`src/rtl/updown_counter_param.sv`:
```
// Parametrised up/down counter with modulo limit, wrap/saturate boundary mode,
// terminal-count pulse and a saturating tally of wrap events.
module updown_counter_param #(
    parameter int unsigned WIDTH   = 4,
    parameter int unsigned MAX_VAL = 2**WIDTH - 1,
    parameter int unsigned WRAP_W  = 8,
    parameter int unsigned RST_VAL = 0
) (
    input  logic              clk,
    input  logic              rst,
    input  logic              en,
    input  logic              up_dn,
    input  logic              sat_mode,
    input  logic              load,
    input  logic [WIDTH-1:0]  load_val,
    input  logic              clr_wrap,
    output logic [WIDTH-1:0]  count,
    output logic              at_max,
    output logic              at_min,
    output logic              tc,
    output logic [WRAP_W-1:0] wrap_cnt
);

    localparam logic [WIDTH-1:0]  MAX_C  = WIDTH'(MAX_VAL);
    localparam logic [WIDTH-1:0]  RST_C  = WIDTH'(RST_VAL);
    localparam logic [WRAP_W-1:0] WRAP_F = {WRAP_W{1'b1}};

    logic [WIDTH-1:0]  count_q, count_nxt;
    logic [WRAP_W-1:0] wrap_q, wrap_nxt;
    logic              tc_q, tc_nxt;
    logic              wrap_ev;

    // Next count is always selected from bounded candidates, never taken modulo 2**WIDTH.
    always_comb begin
        count_nxt = count_q;
        tc_nxt    = 1'b0;
        wrap_ev   = 1'b0;
        if (load) begin
            count_nxt = (load_val > MAX_C) ? MAX_C : load_val;
        end else if (en) begin
            if (up_dn) begin
                if (count_q == MAX_C) begin
                    tc_nxt = 1'b1;
                    if (!sat_mode) begin
                        count_nxt = '0;
                        wrap_ev   = 1'b1;
                    end
                end else begin
                    count_nxt = count_q + WIDTH'(1);
                end
            end else begin
                if (count_q == '0) begin
                    tc_nxt = 1'b1;
                    if (!sat_mode) begin
                        count_nxt = MAX_C;
                        wrap_ev   = 1'b1;
                    end
                end else begin
                    count_nxt = count_q - WIDTH'(1);
                end
            end
        end
    end

    // Clear beats a simultaneous wrap; the tally sticks at all-ones.
    always_comb begin
        wrap_nxt = wrap_q;
        if (clr_wrap) begin
            wrap_nxt = '0;
        end else if (wrap_ev && (wrap_q != WRAP_F)) begin
            wrap_nxt = wrap_q + WRAP_W'(1);
        end
    end

    always_ff @(posedge clk or negedge rst) begin
        if (!rst) begin
            count_q <= RST_C;
            tc_q    <= 1'b0;
            wrap_q  <= '0;
        end else begin
            count_q <= count_nxt;
            tc_q    <= tc_nxt;
            wrap_q  <= wrap_nxt;
        end
    end

    assign count    = count_q;
    assign tc       = tc_q;
    assign wrap_cnt = wrap_q;
    assign at_max   = (count_q == MAX_C);
    assign at_min   = (count_q == '0);

endmodule

```
`config.mk`:
```
export PLATFORM = ihp-sg13g2
export DESIGN_NAME = updown_counter_param
export DESIGN_NICKNAME = d
export VERILOG_FILES = /design/src/rtl/updown_counter_param.sv
export SDC_FILE = /design/constraint.sdc
export NUM_CORES = 1
export LEC_CHECK = 0
export ABC_AREA = 1
export BUFFER_PORTS_ARGS = -buffer_cell sg13g2_buf_2
export CAP_MARGIN = 20
export CORE_MARGIN = 20
export CORE_UTILIZATION = 35
export CTS_CLUSTER_SIZE = 5
export DETAILED_ROUTE_END_ITERATION = 16
export GPL_TIMING_DRIVEN = 0
export PLACE_DENSITY = 0.61
export RECOVER_POWER = 100
export SYNTH_ARGS = -nofsm -noshare
export SYNTH_HDL_FRONTEND = slang
export SYNTH_SLANG_ARGS = --single-unit
```
`constraint.sdc`:
```
create_clock -name clk -period 1.1 [get_ports clk]
set_input_delay 0.055 -clock clk [delete_from_list [all_inputs] [get_ports clk]]
set_output_delay 0.055 -clock clk [all_outputs]
set_load 0.1 [all_outputs]
```
# Word level (Yosys, flattened, before mapping)
# Cells that the tools add are included.
# classes
reduce_logical,5
n_eq_ne,4
mux,20
addsub,3
# ops
op,n
$mux 4,7
$mux 8,2
$mux 1,11
$add 8x1->8 const B,1
$ne 4x4->1 const B,2
$ne 8x8->1 const B,1
$add 4x1->4 const B,1
$eq 4x4->1 const B,1
$logic_not 4->1,1
$reduce_bool 2->1,2
$sub 4x1->4 const B,1
$reduce_and 3->1,1
$logic_and 1x1->1,1
# totals
reg_bits,13
input_bits,11
output_inout_bits,15
elab_cells,35

# Logic depth before layout (Yosys ltp)
# Gate-level depths: netlist of run 1.
# depth
depth_word,8
mapped_depth,10
mapped_depth_nobuf,10

# Worst setup path after synthesis of run 1
# OpenSTA, ideal clock, no wires.
# synth_timing
path_kind,register to register
startpoint,"reg count_q[0], in the netlist count[0]"
endpoint,"reg wrap_q[4], in the netlist wrap_cnt[4]"
required_ns,0.979
path_buffers,0
setup_slack_ns,-0.605
synth_period_minus_slack_ns,1.705
arrival_time_ns,1.584
path_stages_with_launch,11
setup_ns,0.121
cell_sequence,dfrbpq_1 > nand2_2 > nor2_2 > nand2_1 > nand2_2 > nand2_2 > nor2_2 > nand2_2 > nand2_2 > nand2_1 > nand2_1
# synth_via
elab_chain_cells,7
word_cells_on_any_way,9
classes_between,1 x eq/ne; 5 x mux; 3 x reduce/logical
# synth_lines
element,line,source
"start, declared",28,"logic [WIDTH-1:0] count_q, count_nxt;"
"start signal, assigned",81,count_q <= count_nxt;
$eq 4x4->1,-,
via at_max,18,"output logic at_max,"
$mux 1,42,if (count_q == MAX_C) begin
$mux 1,41,if (up_dn) begin
$mux 1,40,end else if (en) begin
$mux 1,38,if (load) begin
$logic_and 1x1->1,70,end else if (wrap_ev && (wrap_q != WRAP_F)) begin
$reduce_bool 2->1 (no line),-,
"end signal, assigned",83,wrap_q <= wrap_nxt;
"end, declared",29,"logic [WRAP_W-1:0] wrap_q, wrap_nxt;"
# The timed path passes the listed nets, and every way through them passes these cells.
# A chain may end at the register's enable or synchronous reset.

# Worst setup path in the final report of run 1
# layout_timing
startpoint,"reg count_q[0], in the netlist count[0]"
endpoint,"reg wrap_q[5], in the netlist wrap_cnt[5]"
# layout_via
elab_chain_cells,7
word_cells_on_any_way,9
classes_between,1 x eq/ne; 5 x mux; 3 x reduce/logical
# layout_lines
element,line
$eq 4x4->1 / $logic_not 4->1 (equally long branches),"42, 52"
"$mux 1, on equally long branches","42, 52"
$mux 1 *,41
$mux 1 *,40
$mux 1 *,38
$logic_and 1x1->1 *,70
$reduce_bool 2->1 (no line) *,-
# Every way passes the cells marked *; elsewhere a longest branch is shown, timed or not.

==> flow_metrics.tcl, run 1 <==
set metrics [dict create \
    leakagePower_nw 124 \
    power_density_nw_per_um2 560 \
    drv_cap 0 \
    ant_nets 0 \
    finalWeightedCongestion 0.484 \
    htree_levels 1 \
    mappedNetlistArea_sq_um 1470 \
    grt_pass1_vias 847 \
    slew_headroom 0.828 \
    mostFrequentLayoutCells "buf_1, nand2_1, buf_2" \
    wl_mm 3.31 \
    grtUsageTotal 0.0411 \
    clockBufferDepth 2 \
    crit_chain "nand2_2, nor2_2, nand2_2, nand2_2, nand2_2, nor2_2, nand2_2, buf_8, nand3_1, nand2_1" \
    die_h_um 105 \
    cts_tree "built" \
    drt_pre_antenna_iters 4 \
    yosysWarnings 1 \
    taps 0 \
    worstSetupStartpoint "count[0]$_DFFE_PN0P_" \
    cts_buffers 3 \
    final_common_cell "buf_1" \
    tightest_slew_ns 0.431 \
    placed_cell_area_sq_um 1740 \
    synth_compound_area_frac 0.0887 \
    endpoint "wrap_cnt[5]$_DFFE_PN0P_" \
    numPortBuffers 25 \
    routedWlPerCell_um 18.8 \
    ys_types 18 \
    die_w_um 105 \
    worst_slack_ns 0.0504 \
    critical_path_class "register to register" \
    vias 906 \
    grt_pass1_wl_mm 5.03 \
    grt_antenna_before_repair 0 \
    ys_seq_area_frac 0.432 \
    period_minus_slack_ns 1.05 \
    drc 0 \
    cts_sinks 13 \
    avgSynthCellArea_sq_um 12.8 \
    crit_path_max_fanout 4 \
    critPathLaunchType "register" \
    max_freq_mhz 953 \
    synthMuxAreaShare 0 \
    r2r-end "wrap_cnt[5]$_DFFE_PN0P_" \
    period_share 0.954 \
    antenna_cells 0 \
    cp_common_cell "nand2_2" \
    outcome "completed" \
    wl_metal4_um 82 \
    metal3WireLength_mm 1.31 \
    ir_drop_uv 3650 \
    post-place-ws_ns -0.0377 \
    synth_seq_cells 13 \
    fin_nets 188 \
    layout-drive-gt1-share 0.210 \
    end_kind "register" \
    cts_root_buf "buf_2" \
    maxSlewViolCount 0 \
    rows 16 \
    finClkSkew_ns 0.00478 \
    drv_fanout 0 \
    reg2reg_setup_slack_ns 0.05 \
    viasPerCell 5.15 \
    dieArea_sq_um 11000 \
    initial_utilization 0.379 \
    synth_nets 126 \
    max_stage_delay_ns 0.22 \
    grt_overflow 0 \
    synthCells 115 \
    timing.rr.start "count[0]$_DFFE_PN0P_" \
    setup-violations-final 0 \
    rsz0062_at_grt "yes" \
    synth_comb_area_leader "simple AND/OR/NAND/NOR gates" \
    synth-simple-area-share 0.415 \
    post-dp-hpwl_mm 2.43 \
    grt_max_degree 9 \
    clkSlewWorstSetupHoldPaths_ns 0.08 \
    arrival_ns 1.12 \
    synth_xor_xnor_area_share 0.00985 \
    drt_iter0_drc 37 \
    postCtsHoldBufs 0 \
    hold_class "primary input to register" \
    final_hold_viol_count 0 \
    slowest_stage "dfrbpq_2" \
    reg2regPathDepth 10 \
    final_area_sq_um 1980 \
    required_ns 1.17 \
    fin_util 0.510 \
    hold-worst-slack_ns 0.0255 \
    clk_latency_ns 0.17 \
    metal2_length_mm 1.92 \
    io_pins 26 \
    areaGrowthSynthToFinish_pct 34.7 \
    design.core.area_sq_um 3890 \
    min_from "clr_wrap" \
]
## report_power, final
part	switching, W	internal, W
Combinational	0.000198	0.0000767
Sequential	0.0000169	0.000666
Clock	0.0000956	0.0000576
Total	0.000310	0.000801
## cell type report
type | instances | area [sq um]
Multi-Input combinational cell | 88 | 771
Sequential cell | 13 | 650
Clock buffer | 3 | 27.2
Timing Repair Buffer | 57 | 450
Inverter | 13 | 72.6
Clock inverter | 1 | 5.44
Fill cell | 249 | 1910
Buffer | 1 | 9.07
## flip-flops by register name, summed over array words and instances, names as in the netlist
register	cells
wrap_cnt	8
tc	1
count	4
## worst min-delay path by stage
stage,slack [ns],end,cells past startpoint
after floorplan,0.11,wrap_cnt[7]$_DFFE_PN0P_,1
after global placement,0.22,wrap_cnt[7]$_DFFE_PN0P_,2
after detailed placement,0.21,wrap_cnt[7]$_DFFE_PN0P_,2
after CTS,0.02,wrap_cnt[7]$_DFFE_PN0P_,2
after global routing,0.02,wrap_cnt[7]$_DFFE_PN0P_,2
final,0.03,wrap_cnt[7]$_DFFE_PN0P_,2
## Yosys cell counts (all sizes together)
master | instances | area [sq um]
dfrbpq | 13 | 637
o21ai | 4 | 36.3
a21o | 1 | 12.7
a21oi | 9 | 81.6
and2 | 1 | 9.07
xnor2 | 1 | 14.5
buf | 1 | 9.07
nand3 | 13 | 118
nand2 | 40 | 308
inv | 13 | 70.8
nand2b | 1 | 9.07
nor3 | 4 | 43.5
nand4 | 2 | 21.8
nor2b | 2 | 18.1
nor2 | 10 | 83.5
## worst max-delay path, delay by kind of cell (launching register included)
kind | cells | cell delay (ns)
flip-flops | 1 | 0.22
AND/OR/NAND/NOR | 9 | 0.62
buffers and inverters | 1 | 0.10
## layer usage
metal | vias to the layer above | global-route usage | share of wire
Metal3 | 24 | 0.0617 | 0.40
Metal5 | - | 0 | 0
Metal2 | 381 | 0.109 | 0.58
Metal1 | 501 | - | -
Metal4 | 0 | 0 | 0.025
## metrics by stage
step / instances / power (W) / setup TNS (ns)
final: 176 / 0.00111 / 0
after global routing: 176 / 0.00115 / -0.211
after CTS: 154 / 0.00110 / 0
after detailed placement: 143 / 0.000947 / -0.150
after global placement: 140 / 0.000942 / -0.233
after floorplan: 115 / 0.000879 / -3.99
## kinds of logic (layout without fill, tap and decap cells)
family                 after synthesis  after routing
AND/OR/NAND/NOR                     73             73
XOR/XNOR                             1              1
buffers and inverters               14             75
AO/OA/AOI/OAI                       14             14
flip-flops                          13             13
## what timing repair did
item,4_1_cts,5_1_grt
pin swaps,4,11
setup endpoints to repair,5,8
resized for setup,2,5
gates cloned,0,0
hold endpoints to repair,0,0
setup buffers,7,22
No activity file was read; power rests on OpenSTA's default activity.
==> run 2, diff against run 1 <==
Clock period 1.1 ns to 1 ns, I/O delays scaled along.
==> run 2 against run 1 <==
The flow now finishes with violations (negative setup slack); maximum frequency is 1.0% higher; flip-flop and latch count did not move; non-clock buffer count shrank 7; critical path type unchanged; largest cell class unchanged; global-route usage increased by 0.35 points; power up 11%; hold slack gained 0.0027 ns; register-to-register slack got worse by 0.09 ns.
==> flow_metrics.tcl, run 2 (synthesis gave the netlist of run 1 again) <==
set metrics [dict create \
    outcome "complete, but fails checks" \
    violations "negative setup slack" \
    max_freq_mhz 962 \
    period_share 1.04 \
    wl_mm 3.37 \
    io_pins 26 \
    crit_path_max_fanout 4 \
    cp_top_family "buffers and inverters" \
    critical_path_class "register to register" \
    power_density_nw_per_um2 621 \
    antenna_cells 0 \
    cts_buffers 3 \
    vias 890 \
    required_ns 1.07 \
    rsz0062_at_grt "yes" \
    grt_antenna_before_repair 0 \
    post-place-ws_ns -0.138 \
    crit_chain "nand3_1, buf_1, buf_1, buf_1, buf_1, inv_2, a21oi_1, nor3_2, nand2_1, nand2_1" \
    path_buf_inv 5 \
    drc 0 \
    internal_power_w 0.000884 \
    tns_ns -0.109 \
    multi_input_area_sq_um 797 \
    max_stage_delay_ns 0.21 \
    viasPerCell 5.27 \
    grtUsageTotal 0.0446 \
    pwr-share-seq 0.610 \
    slowest_stage "dfrbpq_2" \
    drv_cap 0 \
    maxSlewViolCount 0 \
    worstSetupStartpoint "wrap_cnt[0]$_DFFE_PN0P_" \
    cp_common_cell "buf_1" \
    metal3WireLength_mm 1.37 \
    num-fill-cells 249 \
    regArea_sq_um 650 \
    tightest_slew_ns 0.423 \
    post-dp-hpwl_mm 2.43 \
    p_switching_w 0.000344 \
    areaGrowthSynthToFinish_pct 34.1 \
    finalWeightedCongestion 0.484 \
    fin_nets 181 \
    final_hold_viol_count 0 \
    end_kind "register" \
    drv_fanout 0 \
    ant_nets 0 \
    initial_utilization 0.379 \
    cts_root_buf "buf_2" \
    critPathLaunchType "register" \
    power_frac_comb 0.252 \
    dieArea_sq_um 11000 \
    drt_iter0_drc 20 \
    hold_class "primary input to register" \
    taps 0 \
    fin_util 0.508 \
    die_h_um 105 \
    numPortBuffers 25 \
    final_common_cell "buf_1" \
    htree_levels 1 \
    cts_sinks 13 \
    grt_pass1_vias 889 \
    clkSlewWorstSetupHoldPaths_ns 0.08 \
    grt_max_degree 9 \
    leakagePower_nw 126 \
    largest_reg_flops 8 \
    setup-violations-final 6 \
    drt_pre_antenna_iters 4 \
    p_clk_frac 0.137 \
    min_from "clr_wrap" \
    grt_overflow 0 \
    design.core.area_sq_um 3890 \
    wl_metal4_um 17 \
    metal2_length_mm 1.98 \
    mostFrequentLayoutCells "buf_1, nand2_1, buf_2" \
    finClkSkew_ns 0.00518 \
    worst_slack_ns -0.0391 \
    cts_tree "built" \
    p_sw_frac 0.280 \
    rows 16 \
    total_power_w 0.00123 \
    routedWlPerCell_um 20.0 \
    layout-drive-gt1-share 0.308 \
    period_minus_slack_ns 1.04 \
    arrival_ns 1.10 \
    slew_headroom 0.831 \
    ir_drop_uv 3710 \
    clockBufferDepth 2 \
    die_w_um 105 \
    grt_pass1_wl_mm 5.45 \
    timing.rr.start "wrap_cnt[0]$_DFFE_PN0P_" \
    clk_latency_ns 0.18 \
]
-- run 2: changes by cell type in the layout (fill, tap and decap cells not counted) --
cell,delta
buf_1,-15
nor3_2,+1
buf_2,+8
nor3_1,-1
nand2_2,+6
nor2_1,+1
nor2_2,-1
nand2_1,-6
inv_1,-1
inv_2,+1
-- run 2: power by group through the flow --
stage          combinational (W)  clock [W]  sequential [W]
2_1_floorplan           0.000107          0        0.000859
3_3_place_gp            0.000264          0        0.000772
3_5_place_dp            0.000270          0        0.000772
4_1_cts                 0.000284   0.000177        0.000751
5_1_grt                 0.000335   0.000190        0.000749
6_report                0.000310   0.000169        0.000749
-- run 2: final timing paths --
| kind | slack (ns) | to | cells past startpoint |
|---|---|---|---|
| worst max register to register | -0.04 | wrap_cnt[4]$_DFFE_PN0P_ | 10 |
| worst min-delay path | 0.03 | wrap_cnt[7]$_DFFE_PN0P_ | 2 |
| max in group asynchronous | 0.68 | count[1]$_DFFE_PN0P_ | 2 |
| min in group asynchronous | 0.23 | wrap_cnt[0]$_DFFE_PN0P_ | 2 |
| worst max-delay path | -0.04 | wrap_cnt[4]$_DFFE_PN0P_ | 10 |
| worst min register to register | 0.33 | wrap_cnt[6]$_DFFE_PN0P_ | 2 |
-- run 2: cell type report --
| type | instances | area share |
|---|---|---|
| clock inverters | 1 | 0.00275 |
| plain buffers | 1 | 0.00459 |
| clock buffers | 3 | 0.0138 |
| multi-input cells | 88 | 0.403 |
| inverters | 13 | 0.0376 |
| repair buffers | 50 | 0.209 |
| flip-flops and latches | 13 | 0.329 |
-- run 2: repair_timing --
| action | CTS | global route |
|---|---|---|
| gates cloned | 0 | 0 |
| pin swaps | 9 | 14 |
| hold buffers | 0 | 0 |
| setup buffers | 17 | 6 |
| resized for setup | 7 | 8 |
| setup endpoints to repair | 8 | 11 |
-- run 2: metrics by stage --
stage                     cells  hold slack, ns  area [sq um]
after floorplan             115           0.103          1490
after global placement      140           0.217          1720
after detailed placement    143           0.210          1740
after CTS                   164          0.0162          1930
after global routing        169          0.0227          1980
final                       169          0.0282          1980
-- run 2: per-layer routing --
metal | part of all wire | global-route usage
Metal5 | 0 | 0
Metal2 | 0.59 | 0.120
Metal3 | 0.41 | 0.0660
Metal4 | 0.0050 | 0
-- run 2: worst register-to-register path: stages, from the launching register on --
cell and delay [ns]:
dfrbpq_2 0.21, nand3_1 0.12, buf_1 0.10, buf_1 0.06, buf_1 0.07, buf_1 0.07
inv_2 0.05, a21oi_1 0.08, nor3_2 0.08, nand2_1 0.06, nand2_1 0.04
==> run 3, diff against run 2 <==
Settings changed: CAP_MARGIN 20 to unset, RECOVER_POWER 100 to unset.
==> run 3 against run 2 <==
Combinational power about the same; clock skew hardly changed; sequential power hardly changed; first-iteration DRC count is 10% lower; routed wire length stayed put; the flow still finishes with violations (negative setup slack); sequential share of layout area decreased by 0.27 points; clock power about the same; die area unchanged.
==> flow_metrics.tcl, run 3 (synthesis gave the netlist of run 1 again) <==
set metrics [dict create \
    outcome "complete, but fails checks" \
    violations "negative setup slack" \
    dieArea_sq_um 11000 \
    design.core.area_sq_um 3890 \
    critical_path_class "register to register" \
    clk_latency_ns 0.17 \
    cts_root_buf "buf_2" \
    arrival_ns 1.10 \
    cp_common_cell "buf_1" \
    crit_chain "nand3_1, buf_1, buf_1, buf_1, buf_1, inv_2, a21oi_1, nor3_2, nand2_1, nand2_1" \
    areaGrowthSynthToFinish_pct 35.2 \
    slowest_stage "dfrbpq_2" \
    wl_mm 3.37 \
    vias 889 \
    ir_drop_uv 3840 \
    viasPerCell 5.26 \
    fin_nets 181 \
    largest_reg_flops 8 \
    grt_max_degree 9 \
    layout-drive-gt1-share 0.361 \
    tns_ns -0.114 \
    critPathLaunchType "register" \
    drt_pre_antenna_iters 4 \
    cts_buffers 3 \
    io_pins 26 \
    clockBufferDepth 2 \
    routedWlPerCell_um 20.0 \
    num-fill-cells 245 \
    rsz0062_at_grt "yes" \
    drt_iter0_drc 18 \
    drv_cap 0 \
    antenna_cells 0 \
    clkSlewWorstSetupHoldPaths_ns 0.07 \
    period_minus_slack_ns 1.04 \
    fin_util 0.512 \
    taps 0 \
    setup-violations-final 6 \
    grt_overflow 0 \
    post-place-ws_ns -0.138 \
    finalWeightedCongestion 0.484 \
    grt_pass1_vias 889 \
    finClkSkew_ns 0.00510 \
    grt_pass1_wl_mm 5.45 \
    final_common_cell "buf_2" \
    tightest_slew_ns 0.221 \
    rows 16 \
    cts_sinks 13 \
    leakagePower_nw 127 \
    max_stage_delay_ns 0.21 \
    slew_headroom 0.912 \
    grt_antenna_before_repair 0 \
    path_buf_inv 5 \
    cp_top_family "buffers and inverters" \
    hold_class "primary input to register" \
    numPortBuffers 25 \
    period_share 1.04 \
    maxSlewViolCount 0 \
    grtUsageTotal 0.0446 \
    placed_cell_area_sq_um 1740 \
    worst_slack_ns -0.0358 \
    max_freq_mhz 965 \
    drc 0 \
    final_hold_viol_count 0 \
    mostFrequentLayoutCells "buf_2, nand2_1, buf_1" \
    crit_path_max_fanout 4 \
    ant_nets 0 \
    die_h_um 105 \
    htree_levels 1 \
    initial_utilization 0.379 \
    cts_tree "built" \
    power_density_nw_per_um2 617 \
    end_kind "register" \
    drv_fanout 0 \
    required_ns 1.06 \
    total_power_w 0.00123 \
    die_w_um 105 \
    final_area_sq_um 1990 \
    post-dp-hpwl_mm 2.43 \
    reg2reg_setup_slack_ns -0.04 \
]
-- run 3: cell count changes in the layout (fill, tap and decap cells not counted) --
| cell | change |
|---|---|
| buf_1 | -9 |
| buf_2 | +9 |
-- run 3: path summary, 6_finish.rpt --
| check | from | depth (start not counted) | endpoint |
|---|---|---|---|
| min in group asynchronous | rst | 2 | wrap_cnt[0]$_DFFE_PN0P_ |
| min | clr_wrap | 2 | wrap_cnt[7]$_DFFE_PN0P_ |
| max in group asynchronous | rst | 2 | count[1]$_DFFE_PN0P_ |
| max | wrap_cnt[0]$_DFFE_PN0P_ | 10 | wrap_cnt[4]$_DFFE_PN0P_ |
| min reg2reg | wrap_cnt[6]$_DFFE_PN0P_ | 2 | wrap_cnt[6]$_DFFE_PN0P_ |
| max reg2reg | wrap_cnt[0]$_DFFE_PN0P_ | 10 | wrap_cnt[4]$_DFFE_PN0P_ |
-- run 3: routing by layer --
metal / global-route usage / vias up / wire length (um) / part of all wire
Metal5: 0 / - / 0 / 0
Metal2: 0.120 / 390 / 1980 / 0.59
Metal4: 0 / 0 / 25 / 0.0074
Metal1: - / 490 / - / -
Metal3: 0.0660 / 9 / 1370 / 0.41
-- run 3: per-stage QoR --
stage	cells	hold WS (ns)
5_1_grt	169	0.0227
4_1_cts	164	0.0162
3_3_place_gp	140	0.217
3_5_place_dp	143	0.210
2_1_floorplan	115	0.103
6_report	169	0.0306
-- run 3: final cells by class --
cell class / instances / area [sq um] / area share
Sequential cell: 13 / 650 / 0.326
Clock buffer: 3 / 27.2 / 0.0137
Clock inverter: 1 / 5.44 / 0.00273
Buffer: 1 / 9.07 / 0.00455
Timing Repair Buffer: 50 / 430 / 0.216
Inverter: 13 / 74.4 / 0.0373
Multi-Input combinational cell: 88 / 797 / 0.400
-- run 3: power by group --
group | total, W | internal [W] | switching (W)
Combinational | 0.000312 | 0.0000899 | 0.000222
Clock | 0.000168 | 0.0000633 | 0.000105
Sequential | 0.000750 | 0.000733 | 0.0000167
-- run 3: timing repair --
item	CTS	global route
hold buffers	0	0
resized for setup	7	8
setup buffers	17	6
pin swaps	9	14
endpoints found under the setup margin	8	11
